===== src/rtl/product_pkg.sv =====
// product_pkg: shared widths, thresholds and FSM encoding for the product BCD converter.
package product_pkg;
  localparam int W_PRODUCT = 8;
  localparam int N_BCD_DIGITS = 3;
  localparam logic [3:0] BCD_ADD3_THRESH = 4'd5;
  typedef enum logic [1:0] {
    IDLE  = 2'd0,
    SHIFT = 2'd1,
    DONE  = 2'd2
  } state_e;
endpackage


===== src/rtl/bcd_add3_digit.sv =====
// bcd_add3_digit: double-dabble digit correction, adds 3 to a BCD digit >= 5.
// Ports: digit_i  raw 4-bit BCD digit
//        digit_o  corrected digit, ready to be shifted left
module bcd_add3_digit
  import product_pkg::*;
(
  input  logic [3:0] digit_i,
  output logic [3:0] digit_o
);
  assign digit_o = digit_i >= BCD_ADD3_THRESH ? digit_i + 4'd3 : digit_i;
endmodule


===== src/rtl/product_bcd_conv.sv =====
// product_bcd_conv: sequential shift-and-add-3 binary-to-BCD converter, one shift per clock.
// Ports: clk, rst_n (async, active-low)
//        in_valid/in_ready/bin_in     input handshake, accepted only in IDLE
//        out_valid/out_ready/bcd_out  result handshake, bcd_out = {hundreds, tens, ones}
//        busy                         high while shifting
//        blank_n                      leading-zero blanking mask (only with PRODUCT_BCD_LZB_EN)
// Optional feature macro: PRODUCT_BCD_LZB_EN
module product_bcd_conv
  import product_pkg::*;
#(
  parameter int W_IN     = W_PRODUCT,
  parameter int N_DIGITS = N_BCD_DIGITS
) (
  input  logic                  clk,
  input  logic                  rst_n,
  input  logic                  in_valid,
  output logic                  in_ready,
  input  logic [W_IN-1:0]       bin_in,
  output logic                  out_valid,
  input  logic                  out_ready,
  output logic [4*N_DIGITS-1:0] bcd_out,
  output logic                  busy
`ifdef PRODUCT_BCD_LZB_EN
  ,
  output logic [N_DIGITS-1:0]   blank_n
`endif
);
  localparam int CW = W_IN > 1 ? $clog2(W_IN) : 1;
  localparam int BW = 4 * N_DIGITS;
  localparam int SW = BW + W_IN;
  if (10 ** N_DIGITS <= 2 ** W_IN - 1) begin : g_bad_cfg
    $error("N_DIGITS too small to hold 2^W_IN-1");
  end
  state_e        state_q, state_d;
  logic [CW-1:0] cnt_q, cnt_d;
  logic [SW-1:0] sr_q, sr_d, sr_sh;
  logic [BW-1:0] adj, bcd_q, bcd_d;
  logic          last;
  for (genvar d = 0; d < N_DIGITS; d++) begin : g_add3
    bcd_add3_digit u_add3 (
      .digit_i(sr_q[W_IN+4*d +: 4]),
      .digit_o(adj[4*d +: 4])
    );
  end
  // Correct every digit first, then shift the whole {BCD, binary} register.
  assign sr_sh = {adj, sr_q[W_IN-1:0]} << 1;
  assign last  = cnt_q == CW'(W_IN - 1);
  always_ff @(posedge clk or negedge rst_n) begin
    if (!rst_n) begin
      state_q <= IDLE;
      cnt_q   <= '0;
      sr_q    <= '0;
      bcd_q   <= '0;
    end else begin
      state_q <= state_d;
      cnt_q   <= cnt_d;
      sr_q    <= sr_d;
      bcd_q   <= bcd_d;
    end
  end
  always_comb begin
    state_d = state_q;
    cnt_d   = cnt_q;
    sr_d    = sr_q;
    bcd_d   = bcd_q;
    case (state_q)
      IDLE: if (in_valid) begin
        state_d = SHIFT;
        cnt_d   = '0;
        sr_d    = SW'(bin_in);
      end
      SHIFT: begin
        sr_d  = sr_sh;
        cnt_d = cnt_q + 1'b1;
        if (last) begin
          state_d = DONE;
          bcd_d   = sr_sh[SW-1:W_IN];
        end
      end
      DONE: if (out_ready) state_d = IDLE;
      default: state_d = IDLE;
    endcase
  end
  always_comb begin
    in_ready  = state_q == IDLE;
    busy      = state_q == SHIFT;
    out_valid = state_q == DONE;
  end
  assign bcd_out = bcd_q;
`ifdef PRODUCT_BCD_LZB_EN
  logic [N_DIGITS-1:0] blank_q, blank_d;
  // Digit k stays lit if it or any higher digit is nonzero; ones always lit.
  for (genvar k = 0; k < N_DIGITS; k++) begin : g_blank
    assign blank_d[k] = (k == 0) | (|bcd_d[BW-1:4*k]);
  end
  // bcd_d only moves on the DONE-entry edge, so this tracks bcd_out exactly.
  always_ff @(posedge clk or negedge rst_n) begin
    if (!rst_n) blank_q <= N_DIGITS'(1);
    else blank_q <= blank_d;
  end
  assign blank_n = blank_q;
`endif
endmodule

===== config.mk =====
export PLATFORM = ihp-sg13g2
export DESIGN_NAME = product_bcd_conv
export DESIGN_NICKNAME = d
export VERILOG_FILES = /design/src/rtl/product_pkg.sv /design/src/rtl/bcd_add3_digit.sv /design/src/rtl/product_bcd_conv.sv
export SDC_FILE = /design/constraint.sdc
export NUM_CORES = 1
export LEC_CHECK = 0
export ABC_AREA = 0
export BUFFER_PORTS_ARGS = -buffer_cell sg13g2_buf_4
export CAP_MARGIN = 20
export CORE_ASPECT_RATIO = 1.2
export CORE_MARGIN = 17
export CORE_UTILIZATION = 43
export DETAILED_ROUTE_END_ITERATION = 10
export PLACE_DENSITY = 0.67
export SYNTH_ARGS = -nofsm -noshare
export SYNTH_HDL_FRONTEND = slang
export SYNTH_SLANG_ARGS = --single-unit
export TNS_END_PERCENT = 30

===== constraint.sdc =====
create_clock -name clk -period 2.2 [get_ports clk]
set_input_delay 0.33 -clock clk [delete_from_list [all_inputs] [get_ports clk]]
set_output_delay 0.33 -clock clk [all_outputs]
set_load 0.01 [all_outputs]

==> out/metrics.yaml, run 1 <==
status: "finished, final reports clean"
viasPerCell: 6.28
grt_pass1_vias: 1451
taps: 0
dpl.hpwl_um: 3960
grt_pass1_wl_um: 8780
path_cells: "nand2b_2 -> inv_2 -> nand4_1 -> buf_1 -> mux2_1"
crit_type: "flop to flop"
ios: 27
synth.ff_latch_count: 37
htreeDepth: 3
cp-end-kind: "flop"
final_area_um2: 3750
worstReg2RegStart: "state_q[0]$_DFFE_PN0P_"
crit_slowest_cell: "nand4_1"
fin_crit_ns: 1.46
final_util_pct: 52.8
power.leakage_nw: 229
multi_input_area_um2: 1230
timing.fmax_mhz: 685
worstMarginPinSlew_ns: 0.422
clk_latency_ns: 0.23
grt_setup_unrepaired: "no"
syn-cell-area_um2: 3200
cts_tree: "built"
irDropWorstVdd_mv: 3.52
area_growth_pct: 17.2
worstPathRequired_ns: 2.31
layout.nets: 240
synthCells: 185
drt_pre_antenna_iters: 4
routedWlPerCell_um: 23.3
fin_skew_ns: 0.00454
critPathLaunchType: "flop"
clockBufferDepth: 2
drc: 0
crit_family: "simple AND/OR/NAND/NOR gates"
syn_nets: 197
period_share_pct: 66.4
fp.coreArea_um2: 7100
cpPeakStageDelay_ns: 0.40
maxCapViolations: 0
antennaDiodeCount: 0
initial_core_util_pct: 45.1
num_rows: 24
ant_nets: 0
use_metal2_pct: 14.8
syn_area_per_cell_um2: 17.3
total_power_mw: 2.48
busiest_layer: "Metal2"
dp_slack_ns: 0.715
setup_viol: 0
cts_buffers: 9
endpoint: "bcd_out[0]$_DFFE_PN0P_"
vias: 1438
placement.cell_area_um2: 3600
synth_cell_type_count: 24
ys_seq_area_share_pct: 56.7
ys_top_cells_by_area: "dfrbpq_1, o21ai_1, nand2_1"
stdcell_count: 229
synth_top_area_share_pct: 56.7
worst-path-buf-inv: 2
die_w_um: 113
yosysTopAreaCell: "dfrbpq_1"
fin_hold_ws_ns: 0.287
hold_class: "input port to async pin"
drv_slew: 0
track_usage_pct: 5.69
critPathArrivalTime_ns: 1.57
nFillCells: 406
io_buffers: 26
finalWorstSetupSlack_ns: 0.740
drv_fanout: 0
cp.depth: 5
drive_gt1_share_pct: 16.6
use_metal4_pct: 0
dp_cells: 217
r2r_slack_ns: 0.74
hold_violations: 0
cts_setup_buffers: 0
reg2reg_depth: 5
path_max_fanout: 8
antenna_found_initial: 0
r2r_end: "bcd_out[0]$_DFFE_PN0P_"
grt_start_max_net_pins: 9
grt-ovfl-total: 0
tns_ns: 0
die_h_um: 128
use_metal3_pct: 8.70
power_density_nw_per_um2: 662
dieArea_um2: 14500
cts.sinks: 37
register_area_um2: 1810
gp_congestion: 0.485
startpoint: "state_q[0]$_DFFE_PN0P_"
ys_warn_count: 1
root_buffer: "buf_4"
slew_headroom_pct: 83.2
cts_resized: 0
drtIter0Drc: 80
cts_hold_buf: 0
cts.clk_slew.worst_paths_ns: 0.04
wl_um: 5340
==> cell usage in the layout, fill, tap and decap left out, types with 7 or more instances in the layout <==
cell type | netlist | layout
inv_1 | 13 | 16
buf_4 | 2 | 35
a22oi_1 | 9 | 9
nand2_1 | 23 | 23
mux2_1 | 9 | 9
a21oi_1 | 10 | 10
and2_1 | 7 | 7
o21ai_1 | 36 | 36
nor2_1 | 7 | 7
dfrbpq_1 | 37 | 37
buf_1 | 4 | 14
==> layer usage <==
layer,routed length [um],share of wire (%)
Metal5,0,0
Metal4,136,2.5
Metal3,2430,46
Metal2,2770,52
==> worst min path at each step <==
stage | startpoint | endpoint
final | rst_n | sr_q[0]$_DFFE_PN0P_
after global routing | rst_n | sr_q[0]$_DFFE_PN0P_
after CTS | rst_n | sr_q[0]$_DFFE_PN0P_
after detailed placement | sr_q[2]$_DFFE_PN0P_ | sr_q[2]$_DFFE_PN0P_
after global placement | sr_q[6]$_DFFE_PN0P_ | sr_q[6]$_DFFE_PN0P_
after floorplan | sr_q[1]$_DFFE_PN0P_ | sr_q[1]$_DFFE_PN0P_
==> cell usage after synthesis <==
cell type and instances:
nand3_1 2, nand2_1 23, nand2b_2 1, buf_1 4, a21o_1 4, and2_1 7
or2_1 2, inv_1 13, nor3_1 4, dfrbpq_1 37, inv_2 1, xnor2_1 2
mux2_1 9, nand4_1 2, buf_2 2, buf_4 2, a22oi_1 9, a21oi_1 10
nor3_2 1, o21ai_1 36, nor2b_1 2, and3_1 1, nor2_1 7, nand2b_1 4
==> kinds of logic after synthesis <==
family                 synth area share, %
XOR/XNOR                             0.908
AO/OA/AOI/OAI                         17.7
buffers and inverters                 4.82
AND/OR/NAND/NOR                       14.8
flip-flops                            56.7
multiplexers                          5.11
==> cell type report <==
type	instances	share of cell area, %
Inverter	14	2.08
Clock buffer	9	3.49
Timing Repair Buffer	40	12.8
Sequential cell	37	48.4
Clock inverter	3	0.436
Multi-Input combinational cell	126	32.9
==> state kept, by name, indices dropped and copies added (netlist names) <==
register and count:
state_q 2, cnt_q 3, sr_q 20, bcd_out 12
==> report_power, final <==
part           total [mW]  internal [mW]  switching (mW)
registers            1.45           1.29           0.153
clock network       0.308          0.154           0.154
logic               0.728          0.357           0.370
No activity file was read; power rests on OpenSTA's default activity.
==> run 2: changes to the inputs <==
==> constraint.sdc (replaced) <==
create_clock -name clk -period 1.4 [get_ports clk]
set_input_delay 0.21 -clock clk [delete_from_list [all_inputs] [get_ports clk]]
set_output_delay 0.21 -clock clk [all_outputs]
set_load 0.01 [all_outputs]
==> out/metrics.yaml, run 2 (same netlist as run 1, synthesis figures left out) <==
path_cells: "nand2b_2 -> inv_2 -> buf_1 -> buf_4"
clk_latency_ns: 0.22
cts_tree: "built"
layout.nets: 246
gp_congestion: 0.495
final_area_um2: 3800
fin_crit_ns: 1.27
final_util_pct: 53.5
critPathArrivalTime_ns: 1.06
status: "finished, final reports clean"
total_power_mw: 3.96
ant_nets: 0
grt_setup_unrepaired: "no"
grt_start_max_net_pins: 9
cts.sinks: 37
drtIter0Drc: 102
layout_commonest_cell: "dfrbpq_1"
critPathLaunchType: "flop"
register_area_um2: 1810
hold_class: "input port to async pin"
drv_slew: 0
finalWorstSetupSlack_ns: 0.133
crit_slowest_cell: "dfrbpq_1"
root_buffer: "buf_4"
fp.coreArea_um2: 7100
cpPeakStageDelay_ns: 0.23
wl_um: 5680
dieArea_um2: 14500
placement.cell_area_um2: 3620
cp-end-kind: "output port"
irDropWorstVdd_mv: 10.5
fin_skew_ns: 0.00343
cts.clk_slew.worst_paths_ns: 0.04
track_usage_pct: 5.78
tns_ns: 0
slew_headroom_pct: 87.3
io_buffers: 26
nFillCells: 402
grt_pass1_vias: 1474
regMostFlops: "sr_q"
path_max_fanout: 8
setup_viol: 0
stdcell_count: 235
multi_input_area_um2: 1230
power_density_nw_per_um2: 1040
viasPerCell: 6.27
fin_hold_ws_ns: 0.179
dp_cells: 219
drive_gt1_share_pct: 17.0
htreeDepth: 3
dpl.hpwl_um: 4290
drc: 0
initial_core_util_pct: 45.1
grt_pass1_wl_um: 9130
crit_type: "flop to output port"
worstMarginPinSlew_ns: 0.318
largest_register_ff_count: 20
worstPathRequired_ns: 1.19
cts_hold_buf: 0
antennaDiodeCount: 0
num_rows: 24
power.leakage_nw: 228
ios: 27
timing.fmax_mhz: 790
taps: 0
grt-ovfl-total: 0
die_h_um: 128
area_growth_pct: 18.7
dp_slack_ns: 0.249
routedWlPerCell_um: 24.2
cts_buffers: 9
drt_pre_antenna_iters: 4
layout_common_cells: "dfrbpq_1, o21ai_1, buf_4"
drv_fanout: 0
clockBufferDepth: 2
maxCapViolations: 0
vias: 1474
hold_violations: 0
antenna_found_initial: 0
die_w_um: 113
period_share_pct: 90.5
[run 2: cell count changes in the layout (fill, tap and decap cells not counted)]
cell and change:
buf_2 +2, buf_1 +4
[run 2: power by group]
group / switching (mW) / internal (mW) / total [mW]
clock: 0.238 / 0.242 / 0.479
combinational: 0.616 / 0.583 / 1.20
sequential: 0.250 / 2.03 / 2.28
[run 2: cell type report]
cell class	instances	area share [%]
clock buffers	9	3.44
inverters	14	2.06
clock inverters	3	0.430
flip-flops and latches	37	47.8
repair buffers	46	13.9
multi-input cells	126	32.5
[run 2: what timing repair did]
item | 4_1_cts | 5_1_grt
resized for setup | 0 | 0
setup buffers | 0 | 4
endpoints found under the setup margin | 0 | 1
[run 2: worst max-delay path: cells and delay by family, from the launching register on]
kind	cells	cell delay, ns
AND/OR/NAND/NOR	1	0.17
flip-flops	1	0.23
buffers and inverters	3	0.43
[run 2: path summary, 6_finish.rpt]
check | startpoint | end | slack, ns | cells after the start
max | state_q[1]$_DFFE_PN0P_ | busy | 0.13 | 4
min | rst_n | sr_q[0]$_DFFE_PN0P_ | 0.18 | 1
max reg2reg | state_q[1]$_DFFE_PN0P_ | bcd_out[11]$_DFFE_PN0P_ | 0.27 | 4
min reg2reg | sr_q[6]$_DFFE_PN0P_ | sr_q[6]$_DFFE_PN0P_ | 0.29 | 2
max in group asynchronous | rst_n | bcd_out[2]$_DFFE_PN0P_ | 0.79 | 3
min in group clk | bin_in[7] | sr_q[7]$_DFFE_PN0P_ | 0.19 | 3
[run 2: routing by layer]
metal | part of all wire, % | wire (um) | global-route usage, %
Metal2 | 55 | 3140 | 15.1
Metal3 | 43 | 2440 | 8.75
Metal4 | 1.7 | 98 | 0
Metal5 | 0 | 0 | 0
==> run 3: changes to the inputs <==
--- a/config.mk
+++ b/config.mk
@@ -10,9 +10,9 @@
 export CAP_MARGIN = 20
 export CORE_ASPECT_RATIO = 1.2
 export CORE_MARGIN = 17
-export CORE_UTILIZATION = 43
+export CORE_UTILIZATION = 56
 export DETAILED_ROUTE_END_ITERATION = 10
-export PLACE_DENSITY = 0.67
+export PLACE_DENSITY = 0.84
 export SYNTH_ARGS = -nofsm -noshare
 export SYNTH_HDL_FRONTEND = slang
 export SYNTH_SLANG_ARGS = --single-unit
==> out/metrics.yaml, run 3 (same netlist as run 1, synthesis figures left out) <==
maxCapViolations: 0
num_rows: 21
grt_pass1_wl_um: 8990
root_buffer: "buf_4"
fp.coreArea_um2: 5450
fin_crit_ns: 1.26
drc: 0
gp_congestion: 0.494
area_growth_pct: 18.1
worstMarginPinSlew_ns: 0.295
power.leakage_nw: 129
antennaDiodeCount: 0
cts.sinks: 37
fin_hold_ws_ns: 0.199
regMostFlops: "sr_q"
drv_slew: 0
path_max_fanout: 8
cts_tree: "built"
ant_nets: 0
r2r_end: "bcd_out[0]$_DFFE_PN0P_"
finalWorstSetupSlack_ns: 0.138
power_density_nw_per_um2: 1040
ios: 27
taps: 0
dp_cells: 221
p_sw_mw: 1.09
cts_hold_buf: 0
grt_pass1_vias: 1471
layout.nets: 244
track_usage_pct: 6.76
setup_viol: 0
grt_start_max_net_pins: 9
cts_buffers: 9
antenna_found_initial: 0
critPathArrivalTime_ns: 1.05
drive_gt1_share_pct: 16.3
dpl.hpwl_um: 4280
cts_setup_buffers: 0
power_frac_seq_pct: 58.2
largest_register_ff_count: 20
hold_violations: 0
clockBufferDepth: 2
wl_um: 5460
die_w_um: 103
status: "finished, final reports clean"
dieArea_um2: 12000
viasPerCell: 6.27
critPathLaunchType: "flop"
period_share_pct: 90.1
p_int_mw: 2.84
layout_commonest_cell: "dfrbpq_1"
hold_class: "input port to async pin"
crit_type: "flop to output port"
io_buffers: 26
cts_resized: 0
slew_headroom_pct: 88.2
drv_fanout: 0
grt-ovfl-total: 0
irDropWorstVdd_mv: 16.9
drt_pre_antenna_iters: 4
cp-end-kind: "output port"
reg2reg_depth: 5
cts.clk_slew.worst_paths_ns: 0.04
drtIter0Drc: 103
vias: 1461
final_util_pct: 69.3
stdcell_count: 233
routedWlPerCell_um: 23.4
fin_skew_ns: 0.00489
dp_slack_ns: 0.293
grt_setup_unrepaired: "no"
clk_latency_ns: 0.22
timing.fmax_mhz: 793
worstPathRequired_ns: 1.19
die_h_um: 117
worstReg2RegStart: "state_q[0]$_DFFE_PN0P_"
combPwrFrac_pct: 29.8
tns_ns: 0
layout_common_cells: "dfrbpq_1, o21ai_1, buf_4"
initial_core_util_pct: 58.7
r2r_slack_ns: 0.27
p_sw_share_pct: 27.8
clkPwrFrac_pct: 12.0
htreeDepth: 3
[run 3: per-layer routing]
layer	vias to the layer above	routed length, um	global-route usage, %
Metal1	759	-	-
Metal2	651	2810	18.1
Metal3	49	2360	9.98
Metal4	2	268	0
Metal5	-	12	0
[run 3: worst max-delay path by stage]
stage	to	from	slack, ns
finish	busy	state_q[0]$_DFFE_PN0P_	0.14
global route	busy	state_q[0]$_DFFE_PN0P_	0.03
CTS	busy	state_q[0]$_DFFE_PN0P_	0.13
detailed placement	sr_q[2]$_DFFE_PN0P_	state_q[0]$_DFFE_PN0P_	0.29
global placement	bcd_out[0]$_DFFE_PN0P_	state_q[0]$_DFFE_PN0P_	0.40
floorplan	bcd_out[6]$_DFFE_PN0P_	state_q[1]$_DFFE_PN0P_	0.46
[run 3: critical path, cell delays in order (launching register included)]
cell	delay (ns)
dfrbpq_1	0.27
nand2b_2	0.14
inv_2	0.11
buf_1	0.18
buf_4	0.14
[run 3: layout make-up]
class | instances | area (um^2)
inverter | 14 | 78.0
clock buffer | 9 | 131
fill | 258 | 1670
sequential | 37 | 1810
timing repair buffer | 44 | 508
multi-input combinational | 126 | 1230
clock inverter | 3 | 16.3
[run 3: through the flow]
stage | area, um^2 | power [mW]
global placement | 3630 | 3.40
finish | 3780 | 3.93
CTS | 3780 | 3.96
global route | 3780 | 4.16
detailed placement | 3630 | 3.48
floorplan | 3200 | 3.01
[run 3: power by group through the flow]
stage	sequential, mW	clock (mW)	combinational, mW
finish	2.29	0.473	1.17
floorplan	2.25	0	0.762
global route	2.33	0.530	1.30
CTS	2.29	0.487	1.18
global placement	2.28	0	1.12
detailed placement	2.31	0	1.17
